`config.mk`:
```
export PLATFORM = ihp-sg13g2
export DESIGN_NAME = camera_reg_config
export DESIGN_NICKNAME = d
export VERILOG_FILES = /design/src/rtl/camera_reg_config.sv
export SDC_FILE = /design/constraint.sdc
export NUM_CORES = 1
export LEC_CHECK = 0
export BUFFER_PORTS_ARGS = -buffer_cell sg13g2_buf_2
export CAP_MARGIN = 20
export CELL_PAD_IN_SITES_DETAIL_PLACEMENT = 1
export CELL_PAD_IN_SITES_GLOBAL_PLACEMENT = 1
export CORE_MARGIN = 20
export CORE_UTILIZATION = 44
export DETAILED_ROUTE_END_ITERATION = 16
export PLACE_DENSITY_LB_ADDON = 0.2
export SETUP_SLACK_MARGIN = 0.5
export SLEW_MARGIN = 20
export SYNTH_ARGS = -nofsm -noshare
export SYNTH_HDL_FRONTEND = slang
export SYNTH_SLANG_ARGS = --single-unit
```
`constraint.sdc`:
```
create_clock -name clk_24M -period 1.8 [get_ports clk_24M]
set_input_delay 0.09 -clock clk_24M [delete_from_list [all_inputs] [get_ports clk_24M]]
set_output_delay 0.09 -clock clk_24M [all_outputs]
set_load 0.02 [all_outputs]
```
`src/rtl/camera_reg_config.sv`:
```
// rtl/camera_reg_config.sv - sequences a register LUT into SCCB writes with soft-reset settle and retry
module camera_reg_config #(
    parameter int LUT_SIZE  = 250,
    parameter int IDX_W     = 9,
    parameter int DELAY_CYC = 120000,
    parameter int MAX_RETRY = 3
) (
    input  logic             clk_24M,
    input  logic             reset_n,
    input  logic             initial_en,
    output logic [IDX_W-1:0] lut_index,
    input  logic [23:0]      lut_data,
    output logic             i2c_req,
    output logic [23:0]      i2c_data,
    input  logic             i2c_ack,
    input  logic             i2c_err,
    output logic             config_done,
    output logic             config_err
);

    localparam int RTY_W = (MAX_RETRY < 1) ? 1 : $clog2(MAX_RETRY + 1);
    localparam int DLY_W = ($clog2(DELAY_CYC) > 17) ? $clog2(DELAY_CYC) : 17;

    localparam logic [IDX_W-1:0] LAST_IDX = IDX_W'(LUT_SIZE - 1);
    localparam logic [RTY_W-1:0] RTY_MAX  = RTY_W'(MAX_RETRY);
    localparam logic [DLY_W-1:0] DLY_LOAD = DLY_W'(DELAY_CYC - 1);

    typedef enum logic [2:0] {
        S_IDLE,
        S_FETCH,
        S_WAIT_ACK,
        S_DELAY,
        S_NEXT,
        S_DONE,
        S_FAIL
    } state_t;

    state_t           state;
    state_t           state_nxt;
    logic [RTY_W-1:0] retry_cnt;
    logic [DLY_W-1:0] dly_cnt;

    logic ack_ok;
    logic ack_bad;
    logic soft_rst;
    logic at_last;
    logic can_retry;
    logic dly_zero;

    assign ack_ok    = i2c_ack & ~i2c_err;
    assign ack_bad   = i2c_ack & i2c_err;
    assign soft_rst  = (i2c_data[23:8] == 16'h3008) && i2c_data[7];
    assign at_last   = (lut_index == LAST_IDX);
    assign can_retry = (retry_cnt < RTY_MAX);
    assign dly_zero  = (dly_cnt == '0);

    always_ff @(posedge clk_24M or negedge reset_n) begin
        if (!reset_n) begin
            state <= S_IDLE;
        end else begin
            state <= state_nxt;
        end
    end

    // Dropping initial_en aborts from any state, ahead of any ack in the same cycle.
    always_comb begin
        state_nxt = state;
        if (!initial_en) begin
            state_nxt = S_IDLE;
        end else begin
            case (state)
                S_IDLE:     state_nxt = S_FETCH;
                S_FETCH:    state_nxt = S_WAIT_ACK;
                S_WAIT_ACK: begin
                    if (ack_ok) begin
                        state_nxt = soft_rst ? S_DELAY : S_NEXT;
                    end else if (ack_bad) begin
                        state_nxt = can_retry ? S_FETCH : S_FAIL;
                    end
                end
                S_DELAY:    if (dly_zero) state_nxt = S_NEXT;
                S_NEXT:     state_nxt = at_last ? S_DONE : S_FETCH;
                S_DONE:     state_nxt = S_DONE;
                S_FAIL:     state_nxt = S_FAIL;
                default:    state_nxt = S_IDLE;
            endcase
        end
    end

    always_ff @(posedge clk_24M or negedge reset_n) begin
        if (!reset_n) begin
            lut_index   <= '0;
            i2c_req     <= 1'b0;
            i2c_data    <= '0;
            config_done <= 1'b0;
            config_err  <= 1'b0;
            retry_cnt   <= '0;
            dly_cnt     <= '0;
        end else if (!initial_en) begin
            lut_index   <= '0;
            i2c_req     <= 1'b0;
            config_done <= 1'b0;
            config_err  <= 1'b0;
            retry_cnt   <= '0;
            dly_cnt     <= '0;
        end else begin
            case (state)
                S_IDLE: begin
                    lut_index <= '0;
                    retry_cnt <= '0;
                end
                S_FETCH: begin
                    i2c_data <= lut_data;
                    i2c_req  <= 1'b1;
                end
                S_WAIT_ACK: begin
                    if (i2c_ack) begin
                        i2c_req <= 1'b0;
                        if (!i2c_err) begin
                            retry_cnt <= '0;
                            if (soft_rst) dly_cnt <= DLY_LOAD;
                        end else if (can_retry) begin
                            retry_cnt <= retry_cnt + RTY_W'(1);
                        end else begin
                            config_err <= 1'b1;
                        end
                    end
                end
                S_DELAY: begin
                    if (!dly_zero) dly_cnt <= dly_cnt - DLY_W'(1);
                end
                S_NEXT: begin
                    if (at_last) begin
                        config_done <= 1'b1;
                    end else begin
                        lut_index <= lut_index + IDX_W'(1);
                    end
                end
                default: begin
                end
            endcase
        end
    end

endmodule

```
---- After elaboration in Yosys (flattened, before gate mapping) ----
Index checks and enable logic that the tools add are counted.
storage, ports and cells
  logic and storage cells ................. 85
  bits of input ports ..................... 29
  output and inout bits ................... 36
  register bits after elaboration ......... 58
operators by class
  mux-type cells .......................... 33
  equal/unequal tests ..................... 26
  reduce and logical (&&, ||, !) cells .... 11
  bitwise logic cells ..................... 3
  add/subtract/negate cells ............... 3
  order comparisons ....................... 1
operators by type and width
  operator                                                count
  2-to-1 mux 17 bit                                       5
  one-hot mux 17 bit (2 select lines)                     1
  2-to-1 mux 3 bit                                        7
  one-hot mux 3 bit (7 select lines)                      1
  2-to-1 mux 9 bit                                        2
  != test 3 bit (second input constant)                   6
  one-hot mux 9 bit (2 select lines)                      1
  zero test 17 bit                                        1
  subtractor 17 x 1 -> 17 bit (second input constant)     1
  equality test 16 x 14 -> 1 bit (second input constant)  1
  != test 3 x 1 -> 1 bit (second input constant)          4
  2-to-1 mux 1 bit                                        10
  != test 2 x 1 -> 1 bit (second input constant)          5
  AND reduction 2 bit                                     5
  adder 9 x 1 -> 9 bit (second input constant)            1
  equality test 3 bit (second input constant)             3
  equality test 9 x 8 -> 1 bit (second input constant)    1
  2-to-1 mux 2 bit                                        4
  != test 4 bit (second input constant)                   2
  equality test 3 x 2 -> 1 bit (second input constant)    2
  AND reduction 5 bit                                     1
  one-hot mux 2 bit (2 select lines)                      1
  AND reduction 4 bit                                     1
  equality test 3 x 1 -> 1 bit (second input constant)    1
  9 further kinds                                         10

---- Depth between registers and ports, before layout ----
Gate-level depths: netlist (run 1).
  depth in word-level cells ............... 7
  gate-level depth with buffers ........... 9
  mapped depth without buffers ............ 6

---- Worst setup path after synthesis (run 1) ----
Ideal clock, no wire load.
  path kind ............................... reg2reg
  from .................................... register dly_cnt[0]
  to ...................................... register dly_cnt[0]
  clock period less this slack ............ 1509 ps
  library setup time ...................... 123 ps
  data required time ...................... 1677 ps
  path slack .............................. 291 ps
  cell stages (with the launch flop) ...... 8
  data arrival time ....................... 1386 ps
  path buffers ............................ 2
  cell sequence ........................... dfrbpq_1 nor3_2 nand4_1 or4_1 a221oi_1 buf_4 buf_8 mux2_2
between the ends
  word-level cells in the longest chain between the ends .. 4
  elaborated cells between the ends (all ways) .. 7
  those cells by class .................... add/sub (1); eq/ne (1); mux (3); reduce/logical (2)
ends and longest elaborated chain
  what                                 RTL line  RTL
  from (decl)                          41        logic [DLY_W-1:0] dly_cnt;
  from (signal assigned)               130       if (!dly_zero) dly_cnt <= dly_cnt - DLY_W'(1);
  subtractor 17 x 1 -> 17 bit          130
  2-to-1 mux 17 bit                    130
  one-hot mux 17 bit (2 select lines)  107       case (state)
  2-to-1 mux 17 bit                    99        end else if (!initial_en) begin
Several ways; a longest one is shown, not always the timed one. The select of a mux whose other input is x is not followed.
A chain may end at the register's enable or synchronous reset.

---- Worst setup path in the final report (run 1) ----
  from .................................... register i2c_data[18]
  to ...................................... register dly_cnt[12]
between the ends
  word-level cells in the longest chain between the ends .. 4
ends and longest elaborated chain
  what                                  RTL line  RTL
  from (decl)                           14        output logic [23:0] i2c_data,
  from (signal assigned)                113       i2c_data <= lut_data;
  equality test 16 x 14 -> 1 bit        52        assign soft_rst = (i2c_data[23:8] == 16'h3008) && i2c_data[7];
  logical AND 1 bit                     52
  != test 3 bit (no source line)        --
  AND reduction 5 bit (no source line)  --
No other way between the ends.

==> key figures, run 1 <==
Critical path
  • Reg2Reg Setup Slack: around 0.3 ns
  • R2r startpoint: i2c_data[18]$_DFFE_PN0P_
  • Critical Path RT: ~2 ns
  • Critical Path Sink Type: flop
  • Reg2reg path depth: 9
  • Crit Path Max Fanout: 4
  • R2r endpoint: dly_cnt[12]$_DFFE_PN0P_
  • CP Launch Type: flop
  • Critical path type: flop to flop
  • WP data arrival: between 1.5 and 2 ns

Route
  • Routed length per instance: about 29 µm
  • DRT antenna net count: 0
  • Routed via count: approximately 2,700
  • Total wire length: about 13,000 µm
  • # DRC: 0
  • DR vias/cell: roughly 5.9
  • DR iter-0 viols: around 160
  • Pre-Repair DR Iteration Count: 4

Synth
  • Flops & latches, synth: between 50 and 60
  • Yosys warnings: 1
  • Post-synth top area cell: dfrbpq_1
  • Synth area leaders: dfrbpq_1, mux2_1, o21ai_1, nor2_1, nand2_1
  • Average cell area after synthesis: 17.8 µm²
  • Sequential element share of the synthesized area: ~55%
  • Mapped Cells: around 290
  • Area share of the largest cell type after synthesis: between 50% and 60%
  • Area of the mapped netlist: 5180 µm²
  • Synth Net Count: about 320
  • Synth cell types: 30

STA
  • Normalized max-slew margin: 87.4%
  • Worst-margin pin slew: 0.315 ns
  • RSZ-0062 raised after global routing: true
  • Max-fanout violation count: 1
  • Final hold viol count: 0
  • Endpoints failing setup: 0
  • Final max-slew violation count: 0
  • Fmax: around 660 MHz
  • Fin crit period: 1.51 ns
  • Period utilisation layout: a little over four fifths
  • Max Clock Skew: between 0.004 and 0.005 ns
  • Setup TNS: 0 ns

GRT
  • GRT Residual Overflow: 0
  • Initial antenna violation count: 0
  • GRT Util Overall: 8.11%
  • Vias in the first global route: roughly 2,800
  • First-pass GRT wire length: about 20,000 µm
  • Largest net degree at the start of global routing: 17

Power and ir drop
  • Pint: 0.00358 W
  • Sw frac: about 26%
  • Clock power frac: roughly a quarter
  • Switch Pwr: approximately 0.0012 W
  • Pwr Total: 0.00481 W
  • Sequential share of power: 50.5%
  • Max rail drop VDD: between 0.004 and 0.005 V
  • PwrDens: between 600 and 700 nW/µm²
  • LEAKAGE: 270 nW
  • Gate power share: 25.6%

Cells and area
  • Finished Cell Area: roughly 7200 µm²
  • Net count reported at finish: 476
  • Multi-input logic area: 2190 µm²
  • Layout Area Growth over Synthesis: 38.7%
  • Final std cells w/o fill: 460
  • Filler Cell Count: a little over 700
  • Fin util: between 60% and 70%
  • Register cell area after layout: between 2000 and 3000 µm²
  • Diodes inserted: 0
  • Share of cells above drive strength 1: 27.2%

Die
  • IO Count: between 60 and 70
  • Tap cells: 0
  • Core Region: between 10,000 and 15,000 µm²
  • Die Ht: between 100 and 150 µm
  • Die area: between 20,000 and 25,000 µm²
  • Die X: between 100 and 150 µm
  • Initial Utilization: between 40% and 50%
  • Row count: 28

Run
  • Number of max-cap violations: 0

Clocking
  • Worst-Skew Late Latency: approximately 0.33 ns
  • H-tree depth: 4
  • Num CTS Buffers: 17
  • CTS tree: built
  • Clk root buf: buf_4
  • Worst-path clk slew: about 0.03 ns
  • Clock sinks: 58
  • CTS Buffer Depth: 2

Placed design
  • Cell Area, Placed: 5850 µm²
  • # port buffers: between 60 and 70
  • Placed cells: approximately 370
  • Dpl hpwl: around 8400 µm
  • Routability cong.: approximately 0.53

Status
  • Status: finished, violations left
  • Failing checks: fanout limit

Hold path
  • Hold Crit Class: input pin to async pin
==> cell usage after synthesis <==
cell / n
buf_4: 1
inv_1: 24
mux2_1: 24
mux2_2: 1
nand2b_1: 2
and3_1: 7
dfrbpq_1: 58
a21oi_1: 12
and2_1: 7
a21o_1: 6
nor2_1: 24
a221oi_1: 4
nand4_1: 4
nor3_2: 1
xor2_1: 1
nor4_1: 6
nor2b_1: 7
or2_1: 2
nand3b_1: 1
nand3_1: 15
nand2_1: 20
and4_1: 1
nor3_1: 7
xnor2_1: 3
or3_1: 2
a22oi_1: 3
buf_1: 12
buf_8: 1
o21ai_1: 32
or4_1: 4
==> critical path: stages, from the launching register on <==
cell and delay (ns):
dfrbpq_2 0.19, nor4_2 0.16, nand4_1 0.21, nor4_2 0.18, a221oi_1 0.11, buf_2 0.14
buf_2 0.09, buf_8 0.08, o21ai_1 0.08, and3_1 0.13
==> power groups by stage <==
stage | logic (W) | clock network, W | registers, W
after global placement | 0.00104 | 0 | 0.00243
after global routing | 0.00133 | 0.00122 | 0.00246
after detailed placement | 0.00106 | 0 | 0.00243
after floorplan | 0.000534 | 0 | 0.00254
after CTS | 0.00115 | 0.00115 | 0.00243
final | 0.00123 | 0.00115 | 0.00243
==> kinds of logic (layout without fill, tap and decap cells) <==
group                  Yosys count  count (layout)  share of synthesized area [%]
AND/OR/NAND/NOR                110             110                           19.4
flip-flops                      58              58                           54.8
AO/OA/AOI/OAI                   57              57                           10.9
buffers and inverters           38             206                           4.94
multiplexers                    25              25                           8.79
XOR/XNOR                         4               4                           1.12
==> timing repair <==
item,CTS,global route
resized for setup,12,30
endpoints found under the setup margin,22,50
setup buffers,20,13
hold buffers,26,0
pin swaps,11,19
hold endpoints to repair,25,0
==> per-layer routing <==
layer   GRT usage, %  wire [µm]
Metal4         0.106        306
Metal2          23.5       8020
Metal5             0          0
Metal3          10.6       4830
==> sequential cells by signal, summed over array words and instances (netlist names) <==
signal,cells
config_done,1
i2c_data,24
retry_cnt,2
state,3
dly_cnt,17
lut_index,9
config_err,1
i2c_req,1
==> per-stage QoR <==
stage	setup WS (ns)	hold WS, ns
6_report	0.293	0.0189
3_3_place_gp	0.187	0.253
3_5_place_dp	0.198	0.256
5_1_grt	0.199	0.00809
4_1_cts	0.397	0.00533
2_1_floorplan	0.365	0.186
==> final cells by class <==
type / count / area share, %
Timing Repair Buffer: 150 / 21.0
Multi-Input combinational cell: 196 / 30.5
Clock buffer: 26 / 6.36
Clock inverter: 6 / 0.454
Inverter: 24 / 1.82
Sequential cell: 58 / 39.8
==> worst max path at each step <==
stage | from | end | slack [ns]
global route | dly_cnt[13]$_DFFE_PN0P_ | dly_cnt[8]$_DFFE_PN0P_ | 0.20
CTS | dly_cnt[7]$_DFFE_PN0P_ | dly_cnt[8]$_DFFE_PN0P_ | 0.40
detailed placement | dly_cnt[11]$_DFFE_PN0P_ | dly_cnt[8]$_DFFE_PN0P_ | 0.20
finish | i2c_data[18]$_DFFE_PN0P_ | dly_cnt[12]$_DFFE_PN0P_ | 0.29
global placement | i2c_data[18]$_DFFE_PN0P_ | dly_cnt[3]$_DFFE_PN0P_ | 0.19
floorplan | dly_cnt[2]$_DFFE_PN0P_ | dly_cnt[0]$_DFFE_PN0P_ | 0.36
==> layout by cell type (no fill, tap or decap), drive strengths merged, types with 8 or more instances in the layout <==
cell type    Yosys  routed
mux2            25      25
nand2           20      20
nor2            24      24
nand3           15      15
o21ai           32      32
a21oi           12      12
dlygate4sd3      0      26
nor3             8       8
inv             24      30
buf             14     150
dfrbpq          58      58
Note: power is estimated with default switching activity, not from simulation.
==> inputs of run 2 (changes only) <==
- CORE_UTILIZATION: 44 -> 40
- clock period: 1.8 -> 1.3 ns (I/O delays scaled with it)
==> run 2 against run 1 <==
  * Flip-flop and latch count unchanged
  * Fmax about the same
  * Clock-buffer cell count unchanged
  * Via count increased by 15%
  * Die area increased by 7.3%
  * The flow finishes with violations (fanout limit, setup timing)
==> key figures, run 2 (synthesized netlist as in run 1, its figures left out) <==
Status
  • Status: finished, violations left
  • Failing checks: fanout limit, setup timing

Critical path
  • CP endpoint: dly_cnt[0]$_DFFE_PN0P_
  • R2r startpoint: dly_cnt[10]$_DFFE_PN0P_
  • Critical Path Sink Type: flop
  • Critical path type: flop to flop
  • R2r endpoint: dly_cnt[0]$_DFFE_PN0P_
  • Crit Path Max Fanout: 6
  • Reg2reg path depth: 8
  • CP Launch Type: flop
  • Critical Path RT: ~1.5 ns
  • CP Launch Point: dly_cnt[10]$_DFFE_PN0P_
  • Reg2Reg Setup Slack: -0.21 ns
  • WP data arrival: approximately 1.7 ns

STA
  • Worst-margin pin slew: 0.235 ns
  • RSZ-0062 raised after global routing: true
  • Final hold viol count: 0
  • Final worst slack: -0.207 ns
  • Final max-slew violation count: 0
  • Normalized max-slew margin: between 90% and 100%
  • Fmax: between 600 and 700 MHz
  • Max-fanout violation count: 1
  • Max Clock Skew: approximately 0.0084 ns
  • Fin crit period: approximately 1.5 ns
  • Endpoints failing setup: 17
  • Period utilisation layout: 116%

Cells and area
  • Diodes inserted: 0
  • Largest Register: i2c_data
  • Biggest regs: i2c_data (24), dly_cnt (17), lut_index (9)
  • Layout Area Growth over Synthesis: 55.3%
  • Net count reported at finish: a little over 500
  • Share of cells above drive strength 1: approximately 33%
  • Commonest non-fill, non-tap cells in the layout: buf_2, buf_1, dfrbpq_1
  • Commonest non-fill, non-tap cell in the layout: buf_2
  • Finished Cell Area: 8050 µm²
  • Max reg flops: 24
  • Final std cells w/o fill: 502

Die
  • Tap cells: 0
  • Die Ht: roughly 150 µm
  • IO Count: 65
  • Die X: around 150 µm
  • Die area: 23,700 µm²
  • Core Region: approximately 12,000 µm²
  • Initial Utilization: between 40% and 50%
  • Row count: 29

Clocking
  • H-tree depth: 4
  • Clock sinks: between 50 and 60
  • Clk root buf: buf_4
  • CTS tree: built
  • CTS Buffer Depth: 2
  • Worst-Skew Late Latency: between 0.3 and 0.4 ns
  • Worst-path clk slew: around 0.04 ns
  • Num CTS Buffers: 17

Power and ir drop
  • Max rail drop VDD: ~0.01 V
  • LEAKAGE: 292 nW
  • Pwr Total: between 0.007 and 0.008 W
  • PwrDens: between 900 and 1000 nW/µm²

Placed design
  • Cell Area, Placed: between 6000 and 7000 µm²
  • Placed cells: approximately 400
  • Routability cong.: ~0.53
  • Dpl hpwl: between 8000 and 9000 µm
  • # port buffers: between 60 and 70

GRT
  • Metal3 Use GR: 10.8%
  • Top Usage Layer GRT: Metal2
  • Largest net degree at the start of global routing: 17
  • First-pass GRT wire length: between 20,000 and 25,000 µm
  • Vias in the first global route: 3,017
  • GRT Util Overall: under 10%
  • GR Metal4 Demand/Resource: 0%
  • Grt Metal2 use: between 20% and 30%
  • Initial antenna violation count: 0
  • GRT Residual Overflow: 0

Route
  • DR iter-0 viols: ~160
  • # DRC: 0
  • Total wire length: about 17,000 µm
  • DR vias/cell: 6.26
  • Pre-Repair DR Iteration Count: 4
  • Routed via count: 3,145
  • Routed length per instance: 33.1 µm
  • DRT antenna net count: 0

Run
  • Number of max-cap violations: 0

Hold path
  • Hold Crit Class: input pin to flop
## run 2: cell count changes in the layout (fill, tap and decap cells not counted), moves of 2 or more
| cell | before | now |
|---|---|---|
| nor2_1 | 21 | 16 |
| nor2_2 | 3 | 8 |
| buf_1 | 56 | 68 |
| dfrbpq_1 | 47 | 42 |
| inv_2 | 0 | 2 |
| buf_8 | 19 | 41 |
| buf_16 | 0 | 4 |
| inv_1 | 30 | 28 |
| dfrbpq_2 | 11 | 16 |
| buf_2 | 73 | 76 |
## run 2: critical path: stages (launching register included)
cell,delay (ns)
dfrbpq_1,0.18
or2_1,0.13
or4_1,0.21
or4_1,0.23
a221oi_1,0.17
buf_2,0.14
buf_8,0.09
buf_1,0.07
mux2_2,0.17
## run 2: cell type report
cell class | count | area [µm²]
flip-flops and latches | 58 | 2870
multi-input cells | 196 | 2210
inverters | 24 | 134
clock buffers | 26 | 457
repair buffers | 192 | 2340
fillers | 779 | 4370
clock inverters | 6 | 32.7
## run 2: how the worst min path moves through the flow
stage	startpoint	endpoint	slack, ns	depth (start not counted)
after CTS	i2c_ack	config_err$_DFFE_PN0P_	0.02	4
after floorplan	reset_n	config_done$_DFFE_PN0P_	0.16	0
after global routing	i2c_err	retry_cnt[0]$_DFFE_PN0P_	0.08	4
after detailed placement	lut_data[23]	i2c_data[23]$_DFFE_PN0P_	0.24	3
after global placement	lut_data[23]	i2c_data[23]$_DFFE_PN0P_	0.24	3
final	i2c_err	retry_cnt[0]$_DFFE_PN0P_	0.07	4
## run 2: per-layer routing
metal | part of all wire, % | wire (µm)
Metal5 | 0 | 0
Metal2 | 57 | 9530
Metal3 | 37 | 6150
Metal4 | 5.6 | 934
## run 2: power breakdown
part	switching [W]	internal (W)
registers	0.000282	0.00312
clock network	0.000602	0.00102
logic	0.00107	0.00127
total	0.00196	0.00541
## run 2: repair_timing
item / in CTS / in global routing
resized for setup: 51 / 41
pin swaps: 22 / 22
endpoints found under the hold margin: 29 / 0
endpoints found under the setup margin: 57 / 86
hold buffers: 27 / 0
setup buffers: 29 / 10
## run 2: stage by stage
step / setup slack, ns / hold WS, ns / utilization [%] / TNS [ns]
floorplan: -0.135 / 0.158 / - / -0.871
global placement: -0.118 / 0.237 / 49.8 / -0.884
detailed placement: -0.202 / 0.240 / 49.8 / -2.14
CTS: -0.120 / 0.0198 / 62.3 / -1.25
global route: -0.320 / 0.0752 / 64.8 / -4.50
finish: -0.207 / 0.0739 / 64.8 / -2.67
==> inputs of run 3 (changes only) <==
--- a/config.mk
+++ b/config.mk
@@ -15,3 +15,3 @@
 export PLACE_DENSITY_LB_ADDON = 0.2
-export SETUP_SLACK_MARGIN = 0.5
+export SETUP_SLACK_MARGIN = 0.4
 export SLEW_MARGIN = 20
@@ -20 +20,2 @@
 export SYNTH_SLANG_ARGS = --single-unit
+export TNS_END_PERCENT = 30
--- a/constraint.sdc
+++ b/constraint.sdc
@@ -3,2 +3,2 @@
 set_output_delay 0.065 -clock clk_24M [all_outputs]
-set_load 0.02 [all_outputs]
+set_load 0.01 [all_outputs]
==> run 3 against run 2 <==
  * The flow still finishes with violations (fanout limit, setup timing)
  * Critical path type unchanged
  * Design area fell by 8.1%
  * Flip-flop and latch count unchanged
  * Worst setup slack improved by 0.039 ns
  * Die area did not move
  * Via count down 11%
  * Clock skew shrank 0.0014 ns
  * Largest cell class unchanged
  * Power is 9.3% lower
==> key figures, run 3 (synthesized netlist as in run 1, its figures left out) <==
STA
  • Worst hold slack: approximately 0.033 ns
  • Final hold viol count: 0
  • Fin crit period: roughly 1.5 ns
  • Period utilisation layout: 113%
  • Setup TNS: -2.29 ns
  • Worst-margin pin slew: approximately 0.3 ns
  • RSZ-0062 raised after global routing: true
  • Max-fanout violation count: 1
  • Max Clock Skew: around 0.0071 ns
  • Final worst slack: -0.168 ns
  • Normalized max-slew margin: between 80% and 90%
  • Fmax: 681 MHz
  • Final max-slew violation count: 0
  • Endpoints failing setup: 19

Die
  • Tap cells: 0
  • Die X: between 150 and 200 µm
  • Die area: 23,700 µm²
  • Row count: 29
  • Initial Utilization: between 40% and 50%
  • Core Region: around 12,000 µm²
  • IO Count: 65
  • Die Ht: between 150 and 200 µm

Critical path
  • CP endpoint: dly_cnt[14]$_DFFE_PN0P_
  • CP Launch Type: flop
  • WP data arrival: ~1.7 ns
  • R2r endpoint: dly_cnt[14]$_DFFE_PN0P_
  • Critical Path Sink Type: flop
  • Critical path type: flop to flop
  • CP Launch Point: dly_cnt[10]$_DFFE_PN0P_
  • R2r startpoint: dly_cnt[10]$_DFFE_PN0P_
  • Critical Path RT: ~1.5 ns
  • Reg2reg path depth: 8
  • Reg2Reg Setup Slack: -0.17 ns
  • Crit Path Max Fanout: 4

Placed design
  • Routability cong.: between 0.5 and 0.6
  • Placed cells: ~410
  • # port buffers: 64
  • Dpl hpwl: 8930 µm

Cells and area
  • Share of cells above drive strength 1: a little over a quarter
  • Final std cells w/o fill: between 400 and 500
  • Biggest regs: i2c_data (24), dly_cnt (17), lut_index (9)
  • Diodes inserted: 0
  • Filler Cell Count: about 810
  • Layout Area Growth over Synthesis: 42.7%
  • Commonest non-fill, non-tap cells in the layout: buf_1, buf_2, dfrbpq_1
  • Commonest non-fill, non-tap cell in the layout: buf_1
  • Fin util: 59.6%
  • Largest Register: i2c_data
  • Net count reported at finish: around 490
  • Max reg flops: 24

Clocking
  • Clk root buf: buf_4
  • Worst-path clk slew: around 0.030 ns
  • H-tree depth: 4
  • CTS Buffer Depth: 2
  • Clock sinks: 58
  • Num CTS Buffers: 17
  • CTS tree: built
  • Worst-Skew Late Latency: between 0.3 and 0.4 ns

Power and ir drop
  • PwrDens: 903 nW/µm²
  • LEAKAGE: around 320 nW
  • Switch Pwr: about 0.0016 W
  • Sequential share of power: 49.9%
  • Gate power share: between 20% and 30%
  • Sw frac: between 20% and 30%
  • Clock power frac: around a quarter
  • Pint: approximately 0.0051 W
  • Max rail drop VDD: roughly 0.013 V

Run
  • Number of max-cap violations: 0

Route
  • DR vias/cell: 5.87
  • Routed length per instance: around 28 µm
  • Routed via count: between 2,000 and 3,000
  • Pre-Repair DR Iteration Count: 4
  • Total wire length: 13,400 µm
  • DRT antenna net count: 0
  • # DRC: 0
  • DR iter-0 viols: 188

GRT
  • First-pass GRT wire length: just over 20,000 µm
  • GRT Util Overall: approximately 7.7%
  • GRT Residual Overflow: 0
  • Vias in the first global route: slightly below 3,000
  • Initial antenna violation count: 0
  • Largest net degree at the start of global routing: 17

Status
  • Status: finished, violations left
  • Failing checks: fanout limit, setup timing

Hold path
  • Hold Crit Class: input pin to flop
run 3: cell count changes in the layout (fill, tap and decap cells not counted), sizes merged:
cell,previous run,this run
buf,191,165
run 3: worst min path at each step:
stage                            start                       end  slack (ns)  cells after the start
after CTS                      i2c_ack    config_err$_DFFE_PN0P_        0.02                      4
after floorplan                reset_n   config_done$_DFFE_PN0P_        0.16                      0
after global routing           i2c_ack    config_err$_DFFE_PN0P_        0.04                      4
after detailed placement  lut_data[23]  i2c_data[23]$_DFFE_PN0P_        0.24                      3
final                          i2c_ack    config_err$_DFFE_PN0P_        0.03                      4
after global placement    lut_data[23]  i2c_data[23]$_DFFE_PN0P_        0.23                      3
run 3: power by group through the flow:
stage                     combinational [W]  clock (W)  sequential (W)
after floorplan                    0.000742          0         0.00337
after global placement              0.00154          0         0.00331
after detailed placement            0.00157          0         0.00332
after CTS                           0.00169    0.00162         0.00332
after global routing                0.00189    0.00171         0.00337
final                               0.00175    0.00160         0.00333
run 3: what timing repair did:
action	CTS	global route
resized for setup	27	10
hold buffers	27	0
setup buffers	5	4
pin swaps	36	16
setup endpoints to repair	57	57
gates cloned	0	0
endpoints found under the hold margin	29	0
run 3: routing by layer:
layer	track usage [%]	vias up	wire length (µm)
Metal5	0	-	0
Metal4	0	0	302
Metal3	10.6	54	4930
Metal2	21.7	1316	8180
Metal1	-	1422	-
run 3: worst max-delay path, stage by stage, from the launching register on:
cell,delay [ns]
dfrbpq_1,0.19
or2_1,0.12
or4_1,0.22
or4_1,0.22
a221oi_1,0.17
buf_2,0.16
buf_8,0.09
nor2b_2,0.11
nor4_2,0.05
run 3: cell type report:
type	count	area [µm²]	area share (%)
Sequential cell	58	2860	38.6
Clock inverter	6	32.7	0.442
Clock buffer	26	457	6.18
Inverter	24	131	1.77
Timing Repair Buffer	166	1710	23.1
Multi-Input combinational cell	196	2210	29.9
run 3: metrics by stage:
step           instance area, µm²  power [W]  worst slack (ns)
4_1_cts                      7330    0.00663            -0.101
2_1_floorplan                5190    0.00411            -0.135
5_1_grt                      7400    0.00698            -0.247
3_5_place_dp                 6220    0.00489            -0.181
6_report                     7400    0.00668            -0.168
3_3_place_gp                 6220    0.00485           -0.0665
